### config.mk
export PLATFORM = asap7
export DESIGN_NAME = nios_system_nios2_qsys_0_mulx_seq_flat
export DESIGN_NICKNAME = d
export VERILOG_FILES = /design/src/rtl/nios_system_nios2_qsys_0_mulx_seq_if.sv /design/src/rtl/nios_system_nios2_qsys_0_mulx_seq.sv /design/src/flat_wrapper.sv
export SDC_FILE = /design/constraint.sdc
export NUM_CORES = 1
export LEC_CHECK = 0
export ABC_AREA = 1
export BUFFER_PORTS_ARGS = -buffer_cell BUFx3_ASAP7_75t_R
export CAP_MARGIN = 5
export CORE_ASPECT_RATIO = 1.4
export CORE_UTILIZATION = 25
export CORNER = BC
export DETAILED_ROUTE_END_ITERATION = 10
export MAX_ROUTING_LAYER = M5
export SLEW_MARGIN = 20
export SYNTH_ARGS = -nofsm -noshare
export SYNTH_HDL_FRONTEND = slang
export SYNTH_SLANG_ARGS = --single-unit
### constraint.sdc
# times in ps, capacitances in fF
create_clock -name clk -period 930 [get_ports clk]
set_input_delay 46.5 -clock clk [delete_from_list [all_inputs] [get_ports clk]]
set_output_delay 46.5 -clock clk [all_outputs]
set_load 0.5 [all_outputs]
### src/rtl/nios_system_nios2_qsys_0_mulx_seq_if.sv
// Request/response bundle for the sequential 32x32 multiplier.
// The master issues operations and consumes results; the slave is the multiplier.
interface nios_system_nios2_qsys_0_mulx_seq_if;
    logic        req_valid;
    logic        req_ready;
    logic [1:0]  req_op;
    logic [31:0] req_src1;
    logic [31:0] req_src2;
    logic        rsp_valid;
    logic        rsp_ready;
    logic [31:0] rsp_result;
    logic        busy;

    modport master (
        output req_valid, req_op, req_src1, req_src2, rsp_ready,
        input  req_ready, rsp_valid, rsp_result, busy
    );

    modport slave (
        input  req_valid, req_op, req_src1, req_src2, rsp_ready,
        output req_ready, rsp_valid, rsp_result, busy
    );
endinterface

### src/rtl/nios_system_nios2_qsys_0_mulx_seq.sv
// Sequential 32x32 multiplier built from one time-shared 16x16 unsigned multiplier.
// Produces the low word (mul) or the high word (mulxuu/mulxsu/mulxss).
module nios_system_nios2_qsys_0_mulx_seq #(
    parameter int unsigned EARLY_MUL = 1
) (
    input  logic clk,
    input  logic reset,
    nios_system_nios2_qsys_0_mulx_seq_if.slave bus
);

    typedef enum logic [2:0] {
        ST_IDLE = 3'd0,
        ST_PP0  = 3'd1,
        ST_PP1  = 3'd2,
        ST_PP2  = 3'd3,
        ST_PP3  = 3'd4,
        ST_FIX  = 3'd5,
        ST_DONE = 3'd6
    } state_t;

    state_t      state_r;
    state_t      state_nxt_s;
    logic [31:0] src1_r;
    logic [31:0] src2_r;
    logic [1:0]  op_r;
    logic [63:0] acc_r;
    logic [31:0] result_r;
    logic [31:0] result_nxt_s;
    logic        req_ready_r;
    logic        rsp_valid_r;
    logic        busy_r;
    logic [15:0] mul_a_s;
    logic [15:0] mul_b_s;
    logic [31:0] prod_s;
    logic [63:0] pp_s;
    logic [63:0] acc_sum_s;

    // Signed correction of the unsigned high word: subtract the operand
    // weighted by the other operand's sign bit when that operand is signed.
    function automatic logic [31:0] fix_hi(
        input logic [31:0] hi,
        input logic [31:0] a,
        input logic [31:0] b,
        input logic [1:0]  op
    );
        logic [31:0] corr_a;
        logic [31:0] corr_b;
        corr_a = (a[31] && op[1]) ? b : 32'd0;
        corr_b = (b[31] && (op == 2'b11)) ? a : 32'd0;
        return hi - corr_a - corr_b;
    endfunction

    // Operand halves fed to the shared multiplier in each partial-product state.
    always_comb begin
        mul_a_s = src1_r[15:0];
        mul_b_s = src2_r[15:0];
        case (state_r)
            ST_PP1: begin
                mul_a_s = src1_r[31:16];
                mul_b_s = src2_r[15:0];
            end
            ST_PP2: begin
                mul_a_s = src1_r[15:0];
                mul_b_s = src2_r[31:16];
            end
            ST_PP3: begin
                mul_a_s = src1_r[31:16];
                mul_b_s = src2_r[31:16];
            end
            default: begin
                mul_a_s = src1_r[15:0];
                mul_b_s = src2_r[15:0];
            end
        endcase
    end

    assign prod_s = {16'd0, mul_a_s} * {16'd0, mul_b_s};

    // Align the partial product to its weight in the 64-bit accumulator.
    always_comb begin
        pp_s = 64'd0;
        case (state_r)
            ST_PP0:          pp_s = {32'd0, prod_s};
            ST_PP1, ST_PP2:  pp_s = {16'd0, prod_s, 16'd0};
            ST_PP3:          pp_s = {prod_s, 32'd0};
            default:         pp_s = 64'd0;
        endcase
    end

    assign acc_sum_s = acc_r + pp_s;

    // Next-state and next-result selection.
    always_comb begin
        state_nxt_s  = state_r;
        result_nxt_s = result_r;
        case (state_r)
            ST_IDLE: begin
                if (bus.req_valid) begin
                    state_nxt_s = ST_PP0;
                end else begin
                    state_nxt_s = ST_IDLE;
                end
            end
            ST_PP0: state_nxt_s = ST_PP1;
            ST_PP1: state_nxt_s = ST_PP2;
            ST_PP2: begin
                // The low word is complete once aH*bH (weight 2^32) is all that remains.
                if ((op_r == 2'b00) && (EARLY_MUL != 32'd0)) begin
                    state_nxt_s  = ST_DONE;
                    result_nxt_s = acc_sum_s[31:0];
                end else begin
                    state_nxt_s = ST_PP3;
                end
            end
            ST_PP3: state_nxt_s = ST_FIX;
            ST_FIX: begin
                state_nxt_s = ST_DONE;
                if (op_r == 2'b00) begin
                    result_nxt_s = acc_r[31:0];
                end else begin
                    result_nxt_s = fix_hi(acc_r[63:32], src1_r, src2_r, op_r);
                end
            end
            ST_DONE: begin
                if (bus.rsp_ready) begin
                    state_nxt_s = ST_IDLE;
                end else begin
                    state_nxt_s = ST_DONE;
                end
            end
            default: state_nxt_s = ST_IDLE;
        endcase
    end

    // Controller state, operand capture, accumulation and registered outputs.
    always_ff @(posedge clk) begin
        if (reset) begin
            state_r     <= ST_IDLE;
            src1_r      <= 32'd0;
            src2_r      <= 32'd0;
            op_r        <= 2'b00;
            acc_r       <= 64'd0;
            result_r    <= 32'd0;
            req_ready_r <= 1'b1;
            rsp_valid_r <= 1'b0;
            busy_r      <= 1'b0;
        end else begin
            state_r     <= state_nxt_s;
            result_r    <= result_nxt_s;
            req_ready_r <= (state_nxt_s == ST_IDLE);
            rsp_valid_r <= (state_nxt_s == ST_DONE);
            busy_r      <= (state_nxt_s != ST_IDLE);
            if ((state_r == ST_IDLE) && bus.req_valid) begin
                src1_r <= bus.req_src1;
                src2_r <= bus.req_src2;
                op_r   <= bus.req_op;
                acc_r  <= 64'd0;
            end else if ((state_r == ST_PP0) || (state_r == ST_PP1) ||
                         (state_r == ST_PP2) || (state_r == ST_PP3)) begin
                acc_r <= acc_sum_s;
            end else begin
                acc_r <= acc_r;
            end
        end
    end

    assign bus.req_ready  = req_ready_r;
    assign bus.rsp_valid  = rsp_valid_r;
    assign bus.rsp_result = result_r;
    assign bus.busy       = busy_r;

endmodule

### src/flat_wrapper.sv
// flat-port wrapper written by rule: the top's interface ports become plain ports
module nios_system_nios2_qsys_0_mulx_seq_flat 
#(
    parameter int unsigned EARLY_MUL = 1
)
  (clk, reset, bus_req_valid, bus_req_op, bus_req_src1, bus_req_src2, bus_rsp_ready, bus_req_ready, bus_rsp_valid, bus_rsp_result, bus_busy);
  nios_system_nios2_qsys_0_mulx_seq_if bus_i ();
  input  logic clk;
  input  logic reset;
  input wire logic [$bits(bus_i.req_valid)-1:0] bus_req_valid;
  input wire logic [$bits(bus_i.req_op)-1:0] bus_req_op;
  input wire logic [$bits(bus_i.req_src1)-1:0] bus_req_src1;
  input wire logic [$bits(bus_i.req_src2)-1:0] bus_req_src2;
  input wire logic [$bits(bus_i.rsp_ready)-1:0] bus_rsp_ready;
  output wire logic [$bits(bus_i.req_ready)-1:0] bus_req_ready;
  output wire logic [$bits(bus_i.rsp_valid)-1:0] bus_rsp_valid;
  output wire logic [$bits(bus_i.rsp_result)-1:0] bus_rsp_result;
  output wire logic [$bits(bus_i.busy)-1:0] bus_busy;
  assign bus_i.req_valid = bus_req_valid;
  assign bus_i.req_op = bus_req_op;
  assign bus_i.req_src1 = bus_req_src1;
  assign bus_i.req_src2 = bus_req_src2;
  assign bus_i.rsp_ready = bus_rsp_ready;
  assign bus_req_ready = bus_i.req_ready;
  assign bus_rsp_valid = bus_i.rsp_valid;
  assign bus_rsp_result = bus_i.rsp_result;
  assign bus_busy = bus_i.busy;
  nios_system_nios2_qsys_0_mulx_seq #(.EARLY_MUL(EARLY_MUL)) u_core (.clk(clk), .reset(reset), .bus(bus_i));
endmodule
### asap7_excerpts/config.mk
# Excerpt of asap7/config.mk
# A value set with ?= is a default, which the design's own settings replace.
export DONT_USE_CELLS          = *x1p*_ASAP7* *xp*_ASAP7*
export DONT_USE_CELLS          += SDF* ICG*
export IO_PLACER_H             ?= M4
export IO_PLACER_V             ?= M5
export MIN_ROUTING_LAYER       ?= M2
export MIN_CLK_ROUTING_LAYER   ?= M4
export MAX_ROUTING_LAYER       ?= M7
### asap7_excerpts/tech.lef
# Excerpt of asap7/lef/asap7_tech_1x_201209.lef
LAYER M1
  TYPE ROUTING ;
  DIRECTION VERTICAL ;
  PITCH 0.036 ;
  WIDTH 0.018 ;
END M1
LAYER M2
  TYPE ROUTING ;
  DIRECTION HORIZONTAL ;
  WIDTH 0.018 ;
  PITCH 0.045 0.036 ;
END M2
LAYER M3
  TYPE ROUTING ;
  DIRECTION VERTICAL ;
  PITCH 0.036 ;
  WIDTH 0.018 ;
END M3
LAYER M4
  TYPE ROUTING ;
  DIRECTION HORIZONTAL ;
  PITCH 0.048 ;
  WIDTH 0.024 ;
END M4
LAYER M5
  TYPE ROUTING ;
  DIRECTION VERTICAL ;
  PITCH 0.048 ;
  WIDTH 0.024 ;
END M5
LAYER M6
  TYPE ROUTING ;
  DIRECTION HORIZONTAL ;
  PITCH 0.064 ;
  WIDTH 0.032 ;
END M6
LAYER M7
  TYPE ROUTING ;
  DIRECTION VERTICAL ;
  PITCH 0.064 ;
  WIDTH 0.032 ;
  TYPE ROUTING ;
  DIRECTION VERTICAL ;
END M7
# Excerpt of asap7/lef/asap7sc7p5t_28_R_1x_220121a.lef
SITE asap7sc7p5t
  CLASS CORE ;
  SIZE 0.054 BY 0.270 ;
END asap7sc7p5t
### asap7_excerpts/setRC.tcl
# Excerpt of asap7/setRC.tcl
# kohm/um and fF/um, for estimates until the routed wires are extracted.
set_layer_rc -layer M2 -resistance 4.62311E-02 -capacitance 1.84542E-01
set_layer_rc -layer M3 -resistance 3.63251E-02 -capacitance 1.53955E-01
set_layer_rc -layer M4 -resistance 2.03083E-02 -capacitance 1.89434E-01
set_layer_rc -layer M5 -resistance 1.93005E-02 -capacitance 1.71593E-01
set_layer_rc -layer M6 -resistance 1.18619E-02 -capacitance 1.76146E-01
set_layer_rc -layer M7 -resistance 1.25311E-02 -capacitance 1.47030E-01
set_wire_rc -signal -resistance 3.23151E-02 -capacitance 1.73323E-01
set_wire_rc -clock -resistance 5.13971E-02 -capacitance 1.44549E-01
### asap7_excerpts/cells.lib
/* An excerpt, not the whole library; the values are those that the flow read. Cells: for some kinds
   of gate, the type with the most instances after synthesis of the first run. Some cells of the
   worst setup path after layout of the first run are included. Some of that path's arcs have their
   delay table, with only the index points near the path's slews and loads. Where several tables fit
   an arc's edges, the slowest sets its delay; tables that set no delay on this path are left out.
   Units and nominal conditions, the same in each file, are given once. Other cells, attributes and
   tables are omitted. */
/* asap7/lib/NLDM/asap7sc7p5t_AO_RVT_FF_nldm_211120.lib.gz */
library (asap7sc7p5t_AO_RVT_FF_nldm_211120) {
  delay_model : table_lookup;
  capacitive_load_unit (1,ff);
  leakage_power_unit : "1pW";
  time_unit : "1ps";
  voltage_unit : "1V";
  nom_temperature : 0;
  nom_voltage : 0.77;
  operating_conditions (PVT_0P77V_0C) {
    process : 1;
    temperature : 0;
    voltage : 0.77;
  }
  lu_table_template (delay_template_7x7_x1) {
    variable_1 : input_net_transition;
    variable_2 : total_output_net_capacitance;
  }
  cell (AO21x1_ASAP7_75t_R) {
    area : 0.08748;
    leakage_power () {
      value : 82.0151;
    }
    pin (Y) {
      direction : output;
      function : "(A1 * A2) + (B)";
    }
    pin (A1) {
      direction : input;
      capacitance : 0.620008;
    }
    pin (A2) {
      direction : input;
      capacitance : 0.634173;
    }
    pin (B) {
      direction : input;
      capacitance : 0.634463;
    }
  }
  cell (AOI21x1_ASAP7_75t_R) {
    area : 0.11664;
    pin (Y) {
      direction : output;
      function : "(!A1 * !B) + (!A2 * !B)";
      timing () {
        related_pin : "B";
        timing_sense : negative_unate;
        timing_type : combinational;
        when : "(A1 * !A2)";
        cell_fall (delay_template_7x7_x1) {
          index_1 ("10, 20, 40");
          index_2 ("2.88, 5.76");
          values ( \
            "10.7903, 15.9704", \
            "13.6661, 19.081", \
            "17.6704, 24.6527" \
          );
        }
      }
    }
    pin (A1) {
      direction : input;
      capacitance : 1.23979;
    }
    pin (A2) {
      direction : input;
      capacitance : 1.08977;
    }
    pin (B) {
      direction : input;
      capacitance : 1.24162;
    }
  }
}
/* asap7/lib/NLDM/asap7sc7p5t_INVBUF_RVT_FF_nldm_220122.lib.gz */
library (asap7sc7p5t_INVBUF_RVT_FF_nldm_211120) {
  lu_table_template (delay_template_7x7_x1) {
    variable_1 : input_net_transition;
    variable_2 : total_output_net_capacitance;
  }
  cell (BUFx3_ASAP7_75t_R) {
    area : 0.08748;
    pin (Y) {
      direction : output;
      function : "A";
      timing () {
        related_pin : "A";
        timing_sense : positive_unate;
        timing_type : combinational;
        cell_fall (delay_template_7x7_x1) {
          index_1 ("20, 40");
          index_2 ("2.88, 5.76, 11.52");
          values ( \
            "18.4813, 21.196, 26.0084", \
            "23.1935, 26.0286, 30.9357" \
          );
        }
      }
    }
    pin (A) {
      direction : input;
      capacitance : 0.693513;
    }
  }
  cell (INVx1_ASAP7_75t_R) {
    area : 0.04374;
    leakage_power () {
      value : 32.6162;
    }
    pin (Y) {
      direction : output;
      function : "!A";
    }
    pin (A) {
      direction : input;
      capacitance : 0.683716;
    }
  }
}
/* asap7/lib/NLDM/asap7sc7p5t_SIMPLE_RVT_FF_nldm_211120.lib.gz */
library (asap7sc7p5t_SIMPLE_RVT_FF_nldm_250407) {
  lu_table_template (delay_template_7x7) {
    variable_1 : input_net_transition;
    variable_2 : total_output_net_capacitance;
  }
  cell (FAx1_ASAP7_75t_R) {
    area : 0.20412;
    pin (CON) {
      direction : output;
      function : "(!A * !B) + (!A * !CI) + (!B * !CI)";
      timing () {
        related_pin : "CI";
        timing_sense : negative_unate;
        timing_type : combinational;
        when : "(!A * B)";
        cell_rise (delay_template_7x7) {
          index_1 ("20, 40");
          index_2 ("1.44, 2.88, 5.76");
          values ( \
            "21.8717, 29.5052, 44.5427", \
            "27.7676, 35.8551, 50.8996" \
          );
        }
      }
    }
    pin (SN) {
      direction : output;
      function : "(A * B * !CI) + (A * !B * CI) + (!A * B * CI) + (!A * !B * !CI)";
    }
    pin (A) {
      direction : input;
      capacitance : 2.04328;
    }
    pin (B) {
      direction : input;
      capacitance : 2.24198;
    }
    pin (CI) {
      direction : input;
      capacitance : 1.65129;
    }
  }
  cell (NAND2x1_ASAP7_75t_R) {
    area : 0.08748;
    pin (Y) {
      direction : output;
      function : "(!A) + (!B)";
      timing () {
        related_pin : "A";
        timing_sense : negative_unate;
        timing_type : combinational;
        cell_fall (delay_template_7x7) {
          index_1 ("10, 20");
          index_2 ("1.44, 2.88, 5.76");
          values ( \
            "8.19198, 11.166, 17.006", \
            "9.55224, 12.9468, 19.0134" \
          );
        }
      }
    }
    pin (A) {
      direction : input;
      capacitance : 1.07898;
    }
    pin (B) {
      direction : input;
      capacitance : 1.08055;
    }
  }
  cell (NOR2x1_ASAP7_75t_R) {
    area : 0.08748;
    cell_leakage_power : 45.8729;
    leakage_power () {
      value : 45.8729;
    }
    pin (Y) {
      direction : output;
      function : "(!A * !B)";
      timing () {
        related_pin : "A";
        timing_sense : negative_unate;
        timing_type : combinational;
        cell_fall (delay_template_7x7) {
          index_1 ("40, 80, 160");
          index_2 ("0.72, 1.44, 2.88, 5.76");
          values ( \
            "13.8616, 16.8677, 21.8466, 29.9675", \
            "18.0619, 21.9238, 28.4973, 39.1519", \
            "23.8376, 28.8276, 37.3514, 51.4132" \
          );
        }
      }
    }
    pin (A) {
      direction : input;
      capacitance : 1.08944;
    }
    pin (B) {
      direction : input;
      capacitance : 1.10419;
    }
  }
  cell (XOR2x1_ASAP7_75t_R) {
    area : 0.17496;
    pin (Y) {
      direction : output;
      function : "(A * !B) + (!A * B)";
      timing () {
        related_pin : "A";
        timing_sense : positive_unate;
        timing_type : combinational;
        when : "!B";
        cell_fall (delay_template_7x7) {
          index_1 ("5, 10, 20");
          index_2 ("0.72, 1.44");
          values ( \
            "16.1267, 17.5596", \
            "17.2522, 18.6806", \
            "19.4802, 20.9008" \
          );
        }
      }
    }
    pin (A) {
      direction : input;
      capacitance : 1.70045;
    }
    pin (B) {
      direction : input;
      capacitance : 1.69692;
    }
  }
}
/* asap7/lib/NLDM/asap7sc7p5t_SEQ_RVT_FF_nldm_220123.lib */
library (asap7sc7p5t_SEQ_RVT_FF_nldm_220123) {
  lu_table_template (delay_template_7x7) {
    variable_1 : input_net_transition;
    variable_2 : total_output_net_capacitance;
  }
  cell (DFFHQNx1_ASAP7_75t_R) {
    area : 0.2916;
    pin (QN) {
      direction : output;
      function : "IQN";
      timing () {
        related_pin : "CLK";
        timing_sense : non_unate;
        timing_type : rising_edge;
        cell_fall (delay_template_7x7) {
          index_1 ("5, 10, 20, 40");
          index_2 ("1.44, 2.88, 5.76");
          values ( \
            "35.789, 41.5655, 50.4255", \
            "37.3171, 43.095, 51.954", \
            "40.0331, 45.8049, 54.6668", \
            "43.9543, 49.7248, 58.5865" \
          );
        }
      }
    }
    pin (CLK) {
      direction : input;
      capacitance : 0.52201;
    }
    pin (D) {
      direction : input;
      capacitance : 0.62135;
    }
    ff (IQN,IQNN) {
      clocked_on : "CLK";
      next_state : "!D";
    }
  }
}
---- Yosys cells after proc, flatten, opt, wreduce, memory -nomap -nowiden ----
Cells that the tools add are included.
word-level totals
  word-level logic and storage cells ...... 50
  bits in registers ....................... 168
operators by class
  equality and inequality tests ........... 9
  reductions and logical operators ........ 16
  mux-type cells .......................... 12
  add/sub/neg operators ................... 3
  multipliers ............................. 1
operators by type and width
  operator              count
  $pmux W64 S3          1
  $mux W32              4
  $add A64 B64 Y64      1
  $pmux W32 S2          1
  $sub A32 B32 Y32      2
  $mul A16 B16 Y32      1
  $mux W16              2
  $pmux W3 S7           1
  $eq A3 B3 Y1 const B  4
  $reduce_or A2 Y1      4
  $eq A3 B2 Y1 const B  2
  $logic_not A3 Y1      2
  $eq A3 B1 Y1 const B  1
  $logic_and A1 B1 Y1   3
  $logic_or A1 B1 Y1    3
  $mux W3               1
  $reduce_bool A3 Y1    1
  $eq A2 B2 Y1 const B  1
  $logic_not A2 Y1      1
  $mux W2               1
  $ne A2 B1 Y1 const B  1
  $reduce_and A2 Y1     1
  $reduce_bool A2 Y1    1
  $mux W1               1

---- Longest topological paths before layout ----
Gate-level depths: netlist of the first run.
  word-level depth ........................ 8
  mapped depth ............................ 50
  depth with buffers taken out ............ 47

---- Least setup slack after synthesis of the first run ----
OpenSTA, ideal clock, no wires.
  kind .................................... register -> register
  start ................................... reg u_core.state_r[1]
  end ..................................... reg u_core.acc_r[42]
  arrival time ............................ 880.7 ps
  buffers on the path ..................... 4
  clock period less this slack ............ 895.8 ps
  required time ........................... 914.9 ps
  path slack .............................. 34.2 ps
  stages on the path, launching flop included .. 48
  cell sequence ........................... DFFHQNx1 BUFx4f OAI21x1 NAND2x2 BUFx6f BUFx2 NOR2x1 AO21x1 BUFx2 INVx1 NAND2x1 FAx1 FAx1 INVx1 AND3x1 FAx1 INVx1 XOR2x2 [... 12 more ...] AOI21x1 INVx1 AO21x1 XOR2x2 NAND2x1 AO21x1 INVx1 NOR2x1 NAND2x1 INVx1 NAND2x1 INVx1 NAND2x1 NAND2x1 AOI21x1 AOI21x1 XOR2x2 OA21x2
on the way
  longest elaborated chain between the ends .. 6
ends and longest elaborated chain
  item                                  line                                                                                                                        source
  from (decl)                           nios_system_nios2_qsys_0_mulx_seq.sv:21                                                                                     state_t state_r;
  from (signal assigned)                nios_system_nios2_qsys_0_mulx_seq.sv:148                                                                                    state_r <= state_nxt_s;
  $eq A3 B3 Y1 (tied with other cells)  nios_system_nios2_qsys_0_mulx_seq.sv:57, nios_system_nios2_qsys_0_mulx_seq.sv:82, nios_system_nios2_qsys_0_mulx_seq.sv:159
  $reduce_or A2 Y1 (no source line)     n/a
  $mux W16                              nios_system_nios2_qsys_0_mulx_seq.sv:57                                                                                     case (state_r)
  $mul A16 B16 Y32                      nios_system_nios2_qsys_0_mulx_seq.sv:77                                                                                     assign prod_s = {16'd0, mul_a_s} * {16'd0, mul_b_s};
  $pmux W64 S3                          nios_system_nios2_qsys_0_mulx_seq.sv:82                                                                                     case (state_r)
  $add A64 B64 Y64                      nios_system_nios2_qsys_0_mulx_seq.sv:90                                                                                     assign acc_sum_s = acc_r + pp_s;
  to (signal assigned)                  nios_system_nios2_qsys_0_mulx_seq.sv:160                                                                                    acc_r <= acc_sum_s;
  to (signal assigned)                  nios_system_nios2_qsys_0_mulx_seq.sv:162                                                                                    acc_r <= acc_r;
  to (decl)                             nios_system_nios2_qsys_0_mulx_seq.sv:26                                                                                     logic [63:0] acc_r;
Parallel ways exist; a longest one is shown, timed or not.
A chain may end at the register's enable or synchronous reset.

---- Worst setup path in the final report of the first run ----
  start ................................... reg u_core.state_r[1]
  end ..................................... reg u_core.acc_r[53]
Same word-level chain as after synthesis.

---- The excerpt's cells in the synthesized netlist of the first run ----
instances and area
  library cell                   count  area (um^2)
  INVx1                          707    30.924
  NOR2x1                         428    37.441
  AO21x1                         270    23.620
  NAND2x1                        245    21.433
  FAx1                           227    46.335
  AOI21x1                        217    25.311
  DFFHQNx1                       168    48.989
  XOR2x1                         6      1.050
  BUFx3                          2      0.175
  types not in the excerpt (35)  1091   120.970
  total                          3361   356.248

---- Cell delays on the worst setup path of the routed design of the first run ----
With extracted wires. A load is pins plus wire; the timer also models wire resistance, so a delay can differ from the table's value at that load.
start of the path
  kind .................................... register -> register
  launch clock arrival .................... 56.4 ps
arc by arc
  library cell       timing arc  transitions   input wire delay (ps)  input slew (ps)  output load (fF)  cell delay (ps)  arrival at the output (ps)
  DFFHQNx1           CLK to QN   rise to fall  0.0                    11.4             3.08              44.0             100.4
  BUFx3              A to Y      fall to fall  0.2                    26.2             9.18              25.3             125.9
  OAI21x1            A1 to Y     fall to rise  0.6                    19.7             3.43              19.1             145.6
  NAND2x2            B to Y      rise to fall  0.5                    27.3             5.55              14.7             160.7
  BUFx6f             A to Y      fall to fall  0.8                    20.5             20.24             22.3             183.8
  NOR2x1             B to Y      fall to rise  3.5                    25.6             0.68              9.6              196.9
  AO21x1             B to Y      rise to rise  0.0                    12.2             13.90             42.7             239.6
  NOR2x1             B to Y      rise to fall  7.2                    94.8             2.91              27.3             274.2
  FAx1               CI to CON   fall to rise  0.1                    33.9             2.52              31.8             306.1
  FAx1               CON to SN   rise to fall  0.0                    46.7             0.82              15.0             321.1
  INVx1              A to Y      fall to rise  0.0                    25.0             2.33              15.5             336.6
  FAx1               A to SN     rise to rise  0.1                    20.0             0.73              28.5             365.1
  [... 16 more ...]  n/a         n/a           n/a                    n/a              n/a               n/a              n/a
  XNOR2x2            B to Y      rise to fall  0.1                    9.3              4.88              30.6             735.2
  AOI22x1            A1 to Y     fall to rise  1.1                    18.7             3.07              19.0             755.3
  NOR2x1             A to Y      rise to fall  0.8                    48.8             2.76              22.8             779.0
  NOR2x1             A to Y      fall to rise  0.2                    26.5             3.46              18.8             797.9
  AND3x2             C to Y      rise to rise  0.4                    26.0             4.11              28.3             826.6
  NAND2x1            A to Y      rise to fall  0.2                    18.9             4.57              16.1             842.9
  OAI21x1            A1 to Y     fall to rise  0.4                    27.1             1.36              15.1             858.5
  AOI21x1            B to Y      rise to fall  0.1                    18.0             4.31              15.5             874.1
  OAI21x1            A1 to Y     fall to rise  0.7                    25.1             4.93              24.4             899.2
  AOI21x1            A2 to Y     rise to fall  0.2                    37.2             2.11              13.6             913.0
  XOR2x1             A to Y      fall to fall  0.2                    18.1             1.34              20.2             933.5
  AOI21x1            A2 to Y     fall to rise  0.2                    16.0             0.69              9.8              943.4
at the end point
  arrival time ............................ 943.4 ps
  required time ........................... 967.0 ps
  path slack .............................. 23.6 ps

==> results of run 1 <==
## how the worst max path moves through the flow
stage                                     to  slack, ps
6_report       u_core.acc_r[53]$_SDFFE_PP0P_         24
5_1_grt        u_core.acc_r[51]$_SDFFE_PP0P_         -1
4_1_cts        u_core.acc_r[53]$_SDFFE_PP0P_         10
3_5_place_dp   u_core.acc_r[47]$_SDFFE_PP0P_         14
3_3_place_gp   u_core.acc_r[33]$_SDFFE_PP0P_         18
2_1_floorplan  u_core.acc_r[42]$_SDFFE_PP0P_         34
## what timing repair did
item,4_1_cts,5_1_grt
resized for setup,0,16
setup endpoints to repair,0,41
hold buffers,33,3
endpoints found under the hold margin,33,3
setup buffers,0,34
## per-stage QoR
stage | hold slack (ps) | setup WS (ps) | std cells | setup TNS (ps) | util, %
after floorplan | 40.7 | 34.2 | 3361 | 0 | -
after global placement | 45.1 | 17.7 | 3810 | 0 | 26.3
after detailed placement | 45.0 | 13.6 | 3810 | 0 | 26.3
after CTS | 0.000729 | 9.61 | 3875 | 0 | 27.3
after global routing | 0.270 | -1.18 | 3913 | -5.75 | 27.5
final | 2.87 | 23.6 | 3913 | 0 | 27.5
## state kept, by name, summed over array words and instances (netlist names)
signal,flops
u_core.op_r,2
u_core.src2_r,32
u_core.src1_r,32
u_core.acc_r,64
u_core.bus.req_ready,1
u_core.state_r,3
u_core.bus.rsp_valid,1
u_core.bus.rsp_result,32
u_core.bus.busy,1
## kinds of logic after synthesis
group	Yosys count	share of synthesized area, %
buffers and inverters	849	11.7
AOI/OAI and AO/OA	884	26.0
adders and majority gates	234	13.3
xor gates and xnor gates	217	9.81
and+or+nand+nor	1009	25.5
DFF	168	13.8
## cells in the mapped netlist (all sizes together)
master,instances
AO32,11
XOR2,172
DFFHQN,168
OA211,8
BUF,130
AOI211,1
OR2,21
MAJ,7
AOI21,217
OR4,3
AND3,98
OR5,1
AND2,177
NAND2,257
OA21,255
OR3,1
OA22,1
NOR2,437
FA,227
NOR3,1
AOI221,3
AND4,1
NAND3,12
XNOR2,45
AO221,9
AO21,272
AO22,3
OAI21,91
INV,719
AOI22,13
## cells in the final DEF (no fill, tap or decap), types with 91 or more instances in the layout
cell      netlist  layout
AND2x2        173     173
AND3x1         98      92
AO21x1        270     266
AOI21x1       217     217
BUFx3           2     190
DFFHQNx1      168     166
FAx1          227     227
INVx1         707     700
NAND2x1       245     246
NOR2x1        428     428
OA21x2        255     255
OAI21x1        91      91
XOR2x2        166     166
## per-layer routing
layer  global-route usage (%)  share of wire (%)
M7                          -                  0
M3                       17.9                 55
M4                       1.53                8.1
M6                          -                  0
M2                       16.0                 34
M5                       1.69                2.7
## final cells by class
type	count	area [sq um]
repair buffers	236	20.7
flip-flops and latches	168	49.0
inverters	719	31.8
fillers	6555	1030
well taps	413	12.0
multi-input cells	2345	266
clock buffers	27	10.4
clock inverters	5	0.787
==> results.md, run 1 <==
* Vias in the first global route at approximately 25000
* WL/cell at between 2 and 3 um
* Worst endpoint required time at 967 ps
* Total Wirelength at 10.2 mm
* Crit path from: u_core.state_r[1]$_SDFF_PP0_
* Gpl congestion at 0.716
* Post-synth top area share at 13.8%
* Overflow after GRT at 0
* Diode count at 0
* Seq/Total Area, Yosys at 13.8%
* Syn nets at around 3700
* Crit-path max cell delay at 47 ps
* Hpwl dp at 8.65 mm
* Routed wl M3 at 5.61 mm
* Tmin final at 906 ps
* DRC viols at 0
* M2 WL at between 3 and 4 mm
* Hold Startpoint: bus_req_src1[15]
* Setup crit end kind: flip-flop
* Reg2reg setup slack at around 24 ps
* Die X at 33.9 um
* Buf/Inv on CP at 7
* CTS clk-pin slew, worst paths at 14 ps
* TritonCTS clock tree: built
* Crit-path leading delay family: adder cells
* Worst Path Max Fanout at 19
* Post-Syn Area per Cell at 0.106 sq um
* Syn. warnings at 1
* CTS sink cnt at 168
* CTS H-tree lvls at 4
* Post-synth top area cell: DFFHQNx1
* Post-route cell area at 391 sq um
* Post-Syn Area at roughly 360 sq um
* # IOs at 105
* GRT Total Usage at 10.1%
* Critical path class: reg -> reg
* Initial DRC count at 476
* Layout cell share with drive strength beyond 1 at 28.6%
* Worst r2r path cells at 37
* Pre-antenna DRT Iters at 6
* Critical Path Most Common Cell: FAx1
* Initial core utilization at 25.1%
* Status: complete, no violations
* Critical-path top delay cell: FAx1
* Largest net degree at the start of global routing at 73
* Worst-case clock buffer depth at 2
* Reg2reg end: u_core.acc_r[53]$_SDFFE_PP0P_
* Setup-failing EPs final at 0
* Top post-synthesis cells by area: DFFHQNx1 14%, FAx1 13%, NOR2x1 11%
* FP Rows at ~170
* Clock latency on the worst-skew pair at just over 60 ps
* Slew margin rel. at 25.1%
* Layout Nets at 3784
* Fmax at 1.10 GHz
* Synth cell types at 44
* Worst endpoint data arrival time at approximately 940 ps
* Gate Count Post-Synth at around 3400
* CTS Buf Count at 17
* Core area at 1420 sq um
* Hold-critical path depth at 2
* Die Area at 1580 sq um
* Setup crit start kind: flip-flop
* Placed cell area at between 300 and 400 sq um
* WP depth at 37
* Vias at 27200
* Max Clock Skew at 14.7 ps
* Remaining antenna violation count after routing at 0
* R2R Path Start: u_core.state_r[1]$_SDFF_PP0_
* Tightest Pin Transition at 240 ps
* Tightest Hold Check Type: in -> reg
* Via density at 6.96
* P&R area growth vs syn at 9.65%
* M4 routed WL at ~830 um
* Worst Hold Path EP: u_core.src1_r[15]$_SDFFE_PP0P_
* Root Driver: BUFx16f
* Max_cap viols at 0
* Yosys reg bits at between 150 and 200
* Die H at 46.7 um
* Hold Fails Final Rpt at 0
* Fin. max-slew vios at 0
* Post-route clock period utilization at 97.5%
* First-pass GRT wire length at roughly 15 mm
* I/O Buffers at roughly 100
Power of run 1 is left out: the tool's default activity adds up to more than one toggle a clock period on the data nets, which glitch-free logic cannot reach.
==> run 2: changes to the inputs <==
--- a/config.mk
+++ b/config.mk
@@ -9,10 +9,11 @@
 export BUFFER_PORTS_ARGS = -buffer_cell BUFx3_ASAP7_75t_R
 export CAP_MARGIN = 5
 export CORE_ASPECT_RATIO = 1.4
-export CORE_UTILIZATION = 25
+export CORE_UTILIZATION = 61
 export CORNER = BC
 export DETAILED_ROUTE_END_ITERATION = 10
 export MAX_ROUTING_LAYER = M5
+export PLACE_DENSITY = 0.81
 export SLEW_MARGIN = 20
 export SYNTH_ARGS = -nofsm -noshare
 export SYNTH_HDL_FRONTEND = slang
==> run 2 against run 1 <==
Against the previous run: critical path depth grew 4; first-iteration DRC count grew 19%; global-route usage up 11 points; cell area is 2.2% lower; wire length decreased by 11%; highest routed layer unchanged; count of clock-buffer cells in the layout fell by 7; fmax is 0.23% lower; critical endpoint is now u_core.acc_r[49]$_SDFFE_PP0P_.
==> results.md, run 2 (synthesis results as in run 1) <==
* Total Wirelength at 9.13 mm (-11%)
* R2R Path Start: u_core.state_r[0]$_SDFF_PP0_
* Reg2reg end: u_core.acc_r[49]$_SDFFE_PP0P_
* GR Layer Usage M4 at 1.79% (+0.26 points)
* Worst Hold Path EP: u_core.src1_r[23]$_SDFFE_PP0P_
* Critical Path Most Common Cell: INVx1
* Tightest Pin Transition at 230 ps (-9.53 ps)
* Largest net degree at the start of global routing at 68 (-6.8%)
* Register Area at 49.0 sq um (unchanged)
* Initial core utilization at 61.7% (+37 points)
* Overflow after GRT at 0 (unchanged)
* I/O Buffers at 104 (unchanged)
* Worst-case clock buffer depth at 2 (unchanged)
* Worst endpoint data arrival time at 959 ps (+16 ps)
* Tmin final at 909 ps (+2.10 ps)
* Setup-failing EPs final at 0 (unchanged)
* Layout cell share with drive strength beyond 1 at 28.4% (-0.20 points)
* Post-route clock period utilization at 97.7% (+0.23 points)
* WL/cell at 2.46 um (-5.7%)
* Max Clock Skew at 7.30 ps (-7.43 ps)
* Setup crit start kind: flip-flop
* First-pass GRT wire length at 13.8 mm (-7.0%)
* Slew margin rel. at 28.0% (+3.0 points)
* Hold Fails Final Rpt at 0 (unchanged)
* Worst r2r path cells at 41 (+11%)
* Most Crowded Layer GR: M3
* Area of the multi-input gates at 266 sq um (about the same)
* Critical path class: reg -> reg
* Worst Path Max Fanout at 13 (-6)
* Root Driver: BUFx8
* Buf/Inv on CP at 11 (+4)
* Crit-path max cell delay at 53 ps (+6 ps)
* TritonCTS clock tree: built
* Core area at 577 sq um (-59%)
* CTS H-tree lvls at 4 (unchanged)
* M3 GRT Util at 39.5% (+22 points)
* # IOs at 105 (unchanged)
* Most frequent cells in the layout: 704 x INVx1, 426 x NOR2x1, 267 x AO21x1
* Vias in the first global route at 25800 (+2.1%)
* Die H at 30.6 um (-34%)
* Die X at 22.4 um (-34%)
* Status: complete, no violations
* P&R area growth vs syn at 7.28%
* Setup crit end kind: flip-flop
* Fmax at 1.10 GHz (-0.23%)
* Reg2reg setup slack at 21 ps (-2 ps)
* Clock latency on the worst-skew pair at 65 ps (+3 ps)
* Max_cap viols at 0 (unchanged)
* Via density at 7.50 (+7.9%)
* Remaining antenna violation count after routing at 0 (unchanged)
* RSZ-0062 raised after global routing: false
* Critical-path top delay cell: DFFHQNx2
* Hpwl dp at 7.55 mm (-13%)
* CTS sink cnt at 168 (unchanged)
* Hold Startpoint: bus_req_src1[23]
* Crit-path leading delay family: adder cells
* Die Area at 686 sq um (-57%)
* FP Rows at 105 (-36%)
* DRC viols at 0 (unchanged)
* Largest register FFs at 64 (unchanged)
* CTS clk-pin slew, worst paths at 15 ps (about the same)
* Biggest register: u_core.acc_r
* Initial DRC count at 567 (+19%)
* Worst endpoint required time at 981 ps (+14 ps)
* Vias at 27800 (+2.3%)
* Pre-antenna DRT Iters at 5 (-1)
* Most common cell after layout, fill and taps aside: INVx1
* Fill cells at 3114 (-52%)
* CTS Buf Count at 17 (unchanged)
* Tightest Hold Check Type: in -> reg
* Gpl congestion at 0.746 (+4.2%)
* GRT Total Usage at 21.1% (+11 points)
* Fin. max-slew vios at 0 (unchanged)
* Setup TNS at 0 ps (unchanged)
* Diode count at 0 (unchanged)
* Hold-critical path depth at 3 (+1)
* Layout Nets at 3784 (unchanged)
* GRT M2 Usage at 31.3% (+15 points)
[run 2: cell types whose count changed in the layout (fill, tap and decap cells not counted), sizes merged]
cell,delta
INV,+1
BUF,-7
CKINVDC,+6
[run 2: how the worst max path moves through the flow]
stage                            startpoint                             to  depth (start not counted)
3_5_place_dp   u_core.state_r[2]$_SDFF_PP0_  u_core.acc_r[57]$_SDFFE_PP0P_                         39
6_report       u_core.state_r[0]$_SDFF_PP0_  u_core.acc_r[49]$_SDFFE_PP0P_                         41
3_3_place_gp   u_core.state_r[0]$_SDFF_PP0_  u_core.acc_r[33]$_SDFFE_PP0P_                         43
4_1_cts        u_core.state_r[0]$_SDFF_PP0_  u_core.acc_r[49]$_SDFFE_PP0P_                         40
5_1_grt        u_core.state_r[0]$_SDFF_PP0_  u_core.acc_r[49]$_SDFFE_PP0P_                         41
2_1_floorplan  u_core.state_r[1]$_SDFF_PP0_  u_core.acc_r[42]$_SDFFE_PP0P_                         47
[run 2: area by class of cell]
type                       instances  share of cell area [%]
inverter                         719                    8.30
multi-input combinational       2345                    69.6
tap                              210                    1.60
clock buffer                      20                    1.64
timing repair buffer             236                    5.23
clock inverter                    12                   0.790
sequential                       168                    12.8
[run 2: tightest hold or removal path, stage by stage]
cell	delay (ps)
BUFx2	11
BUFx3	11
OA21x2	15
[run 2: layer usage]
| metal | up-vias | part of all wire (%) | routed length [um] |
|---|---|---|---|
| M1 | 10100 | - | - |
| M4 | 256 | 9.8 | 899 |
| M3 | 2017 | 58 | 5290 |
| M6 | 0 | 0 | 0 |
| M2 | 15400 | 28 | 2590 |
| M5 | 0 | 3.9 | 355 |
| M7 | - | 0 | 0 |
[run 2: repair_timing]
| item | 4_1_cts | 5_1_grt |
|---|---|---|
| setup buffers | 0 | 8 |
| resized for setup | 0 | 11 |
| hold endpoints to repair | 66 | 0 |
| hold buffers | 66 | 0 |
| setup endpoints to repair | 0 | 40 |
[run 2: through the flow]
step           setup slack (ps)  hold slack, ps  utilization, %  cell area [sq um]  instances
6_report                   21.5            7.02            66.2                382       3710
5_1_grt                   0.597            3.61            66.2                382       3710
4_1_cts                    11.3            3.38            66.0                381       3701
3_5_place_dp               19.3            44.9            63.6                367       3603
3_3_place_gp               28.5            45.1            63.6                367       3603
2_1_floorplan              34.2            40.7               -                356       3361
Power of run 2 is left out for the same reason.
==> run 3: changes to the inputs <==
--- a/config.mk
+++ b/config.mk
@@ -8,7 +8,6 @@
 export ABC_AREA = 1
 export BUFFER_PORTS_ARGS = -buffer_cell BUFx3_ASAP7_75t_R
 export CAP_MARGIN = 5
-export CORE_ASPECT_RATIO = 1.4
 export CORE_UTILIZATION = 61
 export CORNER = BC
 export DETAILED_ROUTE_END_ITERATION = 10
==> constraint.sdc (replaced) <==
# times in ps, capacitances in fF
create_clock -name clk -period 970 [get_ports clk]
set_input_delay 48.5 -clock clk [delete_from_list [all_inputs] [get_ports clk]]
set_output_delay 48.5 -clock clk [all_outputs]
set_load 0.5 [all_outputs]
==> run 3 against run 2 <==
Against the previous run: clock skew is 0.55 ps higher; cell area decreased by 0.67%; via count shrank 0.34%; flip-flop and latch count unchanged; register-to-register slack better by 13 ps; worst setup slack improved by 13 ps; largest cell class unchanged.
==> results.md, run 3 (synthesis results as in run 1) <==
* Die H at 26.2 um (-14%)
* FP Rows at 89 (-15%)
* P&R area growth vs syn at 6.57%
* Via density at 7.58 (+0.99%)
* Core area at 580 sq um (+0.50%)
* Setup crit end kind: flip-flop
* CTS clk-pin slew, worst paths at 12 ps (-3 ps)
* Hpwl dp at 7.28 mm (-3.6%)
* Most common cell after layout, fill and taps aside: INVx1
* Diode count at 0 (unchanged)
* Reg2reg setup slack at 34 ps (+13 ps)
* Die Area at 685 sq um (-0.20%)
* Max_cap viols at 0 (unchanged)
* Slew margin rel. at 17.0% (-11 points)
* First-pass GRT wire length at 13.4 mm (-2.9%)
* Setup-failing EPs final at 0 (unchanged)
* WL/cell at 2.42 um (-1.6%)
* Fmax at 1.07 GHz (-2.9%)
* Total Wirelength at 8.87 mm (-2.9%)
* Worst hold slack at 3.26 ps (-3.76 ps)
* TritonCTS clock tree: built
* Reg2reg end: u_core.acc_r[41]$_SDFFE_PP0P_
* Initial DRC count at 571 (+0.71%)
* Vias in the first global route at 24900 (-3.5%)
* Post-route clock period utilization at 96.4% (-1.2 points)
* R2R Path Start: u_core.state_r[0]$_SDFF_PP0_
* Die X at 26.2 um (+17%)
* I/O Buffers at 104 (unchanged)
* CTS sink cnt at 168 (unchanged)
* Worst Path Max Fanout at 14 (+1)
* Fin. max-slew vios at 0 (unchanged)
* Worst r2r path cells at 45 (+9.8%)
* Max Clock Skew at 7.85 ps (+0.548 ps)
* GRT Total Usage at 20.5% (-0.60 points)
* Area of the multi-input gates at 266 sq um (about the same)
* CTS H-tree lvls at 4 (unchanged)
* Hold Startpoint: bus_req_src2[28]
* Final Util at 65.5% (-0.77 points)
* Hold-critical path depth at 2 (-1)
* Remaining antenna violation count after routing at 0 (unchanged)
* Worst-case clock buffer depth at 2 (unchanged)
* Clock latency on the worst-skew pair at 64 ps (about the same)
* Layout cell share with drive strength beyond 1 at 27.7% (-0.64 points)
* Setup TNS at 0 ps (unchanged)
* Fill cells at 3082 (-1.0%)
* Biggest register: u_core.acc_r
* Critical Path Most Common Cell: NOR2x1
* RSZ-0062 raised after global routing: false
* Critical path class: reg -> reg
* CTS Buf Count at 17 (unchanged)
* Worst Hold Path EP: u_core.src2_r[28]$_SDFFE_PP0P_
* # IOs at 105 (unchanged)
* Largest register FFs at 64 (unchanged)
* Initial core utilization at 61.4% (-0.31 points)
* Crit path from: u_core.state_r[0]$_SDFF_PP0_
* Overflow after GRT at 0 (unchanged)
* Worst endpoint data arrival time at 980 ps (+21 ps)
* Tightest Pin Transition at 266 ps (+35.4 ps)
* Gpl congestion at 0.746 (+0.12%)
* Tmin final at 936 ps (+27.0 ps)
* Setup crit start kind: flip-flop
* Vias at 27700 (-0.34%)
* Critical-path top delay cell: DFFHQNx1
* Most frequent cells in the layout: 705 x INVx1, 428 x NOR2x1, 270 x AO21x1
* Tightest Hold Check Type: in -> reg
* DRC viols at 0 (unchanged)
* Worst endpoint required time at 1015 ps (+34 ps)
* Register Area at 49.0 sq um (about the same)
* Status: complete, no violations
* Crit-path max cell delay at 57 ps (+4 ps)
* Root Driver: BUFx8
* Largest net degree at the start of global routing at 68 (unchanged)
* Pre-antenna DRT Iters at 5 (unchanged)
* Layout Nets at 3768 (-0.42%)
* Hold Fails Final Rpt at 0 (unchanged)
run 3: cell count changes in the layout (fill, tap and decap cells not counted), sizes merged:
cell | previous run | this run
NAND2 | 258 | 259
BUF | 256 | 242
CKINVDC | 7 | 2
INV | 724 | 725
run 3: cell type report:
cell class / instances / share of cell area [%]
Clock inverter: 8 / 0.353
Timing Repair Buffer: 219 / 4.91
Sequential cell: 168 / 12.9
Tap cell: 178 / 1.37
Multi-Input combinational cell: 2346 / 70.0
Clock buffer: 23 / 2.09
Inverter: 719 / 8.35
run 3: routing by layer:
layer  up-vias  wire length, um  global-route usage, %  part of all wire [%]
M7           -                0                      -                     0
M6           0                0                      -                     0
M5           0              195                   2.54                   2.2
M4         204             1230                   2.05                    14
M3        2245             4660                   34.8                    53
M2       15200             2780                   36.3                    31
M1       10100                -                      -                     -
run 3: how the worst max path moves through the flow:
stage                                               end  slack, ps  cells after the start
after floorplan           u_core.acc_r[42]$_SDFFE_PP0P_         74                     47
after global placement    u_core.acc_r[46]$_SDFFE_PP0P_         39                     45
after detailed placement  u_core.acc_r[42]$_SDFFE_PP0P_         30                     45
after CTS                 u_core.acc_r[42]$_SDFFE_PP0P_         27                     45
after global routing      u_core.acc_r[41]$_SDFFE_PP0P_          6                     46
final                     u_core.acc_r[41]$_SDFFE_PP0P_         34                     45
run 3: worst max-delay path, delay by kind of cell (launching register included):
family / cells / cell delay [ps]
DFF: 1 / 57
xor gates and xnor gates: 3 / 79
adders and majority gates: 4 / 179
AOI/OAI and AO/OA: 9 / 157
buffers and inverters: 9 / 148
and+or+nand+nor: 20 / 284
run 3: timing repair:
item / in CTS / in global routing
hold endpoints to repair: 60 / 2
resized for setup: 0 / 1
endpoints found under the setup margin: 0 / 36
setup buffers: 0 / 4
hold buffers: 60 / 2
run 3: through the flow:
step                      worst slack [ps]  area (sq um)  cells
final                                 34.4           380   3661
after global routing                  5.63           380   3661
after CTS                             27.1           378   3651
after detailed placement              30.1           365   3560
after global placement                39.2           365   3560
after floorplan                       74.2           356   3361
Power of run 3 is left out for the same reason.
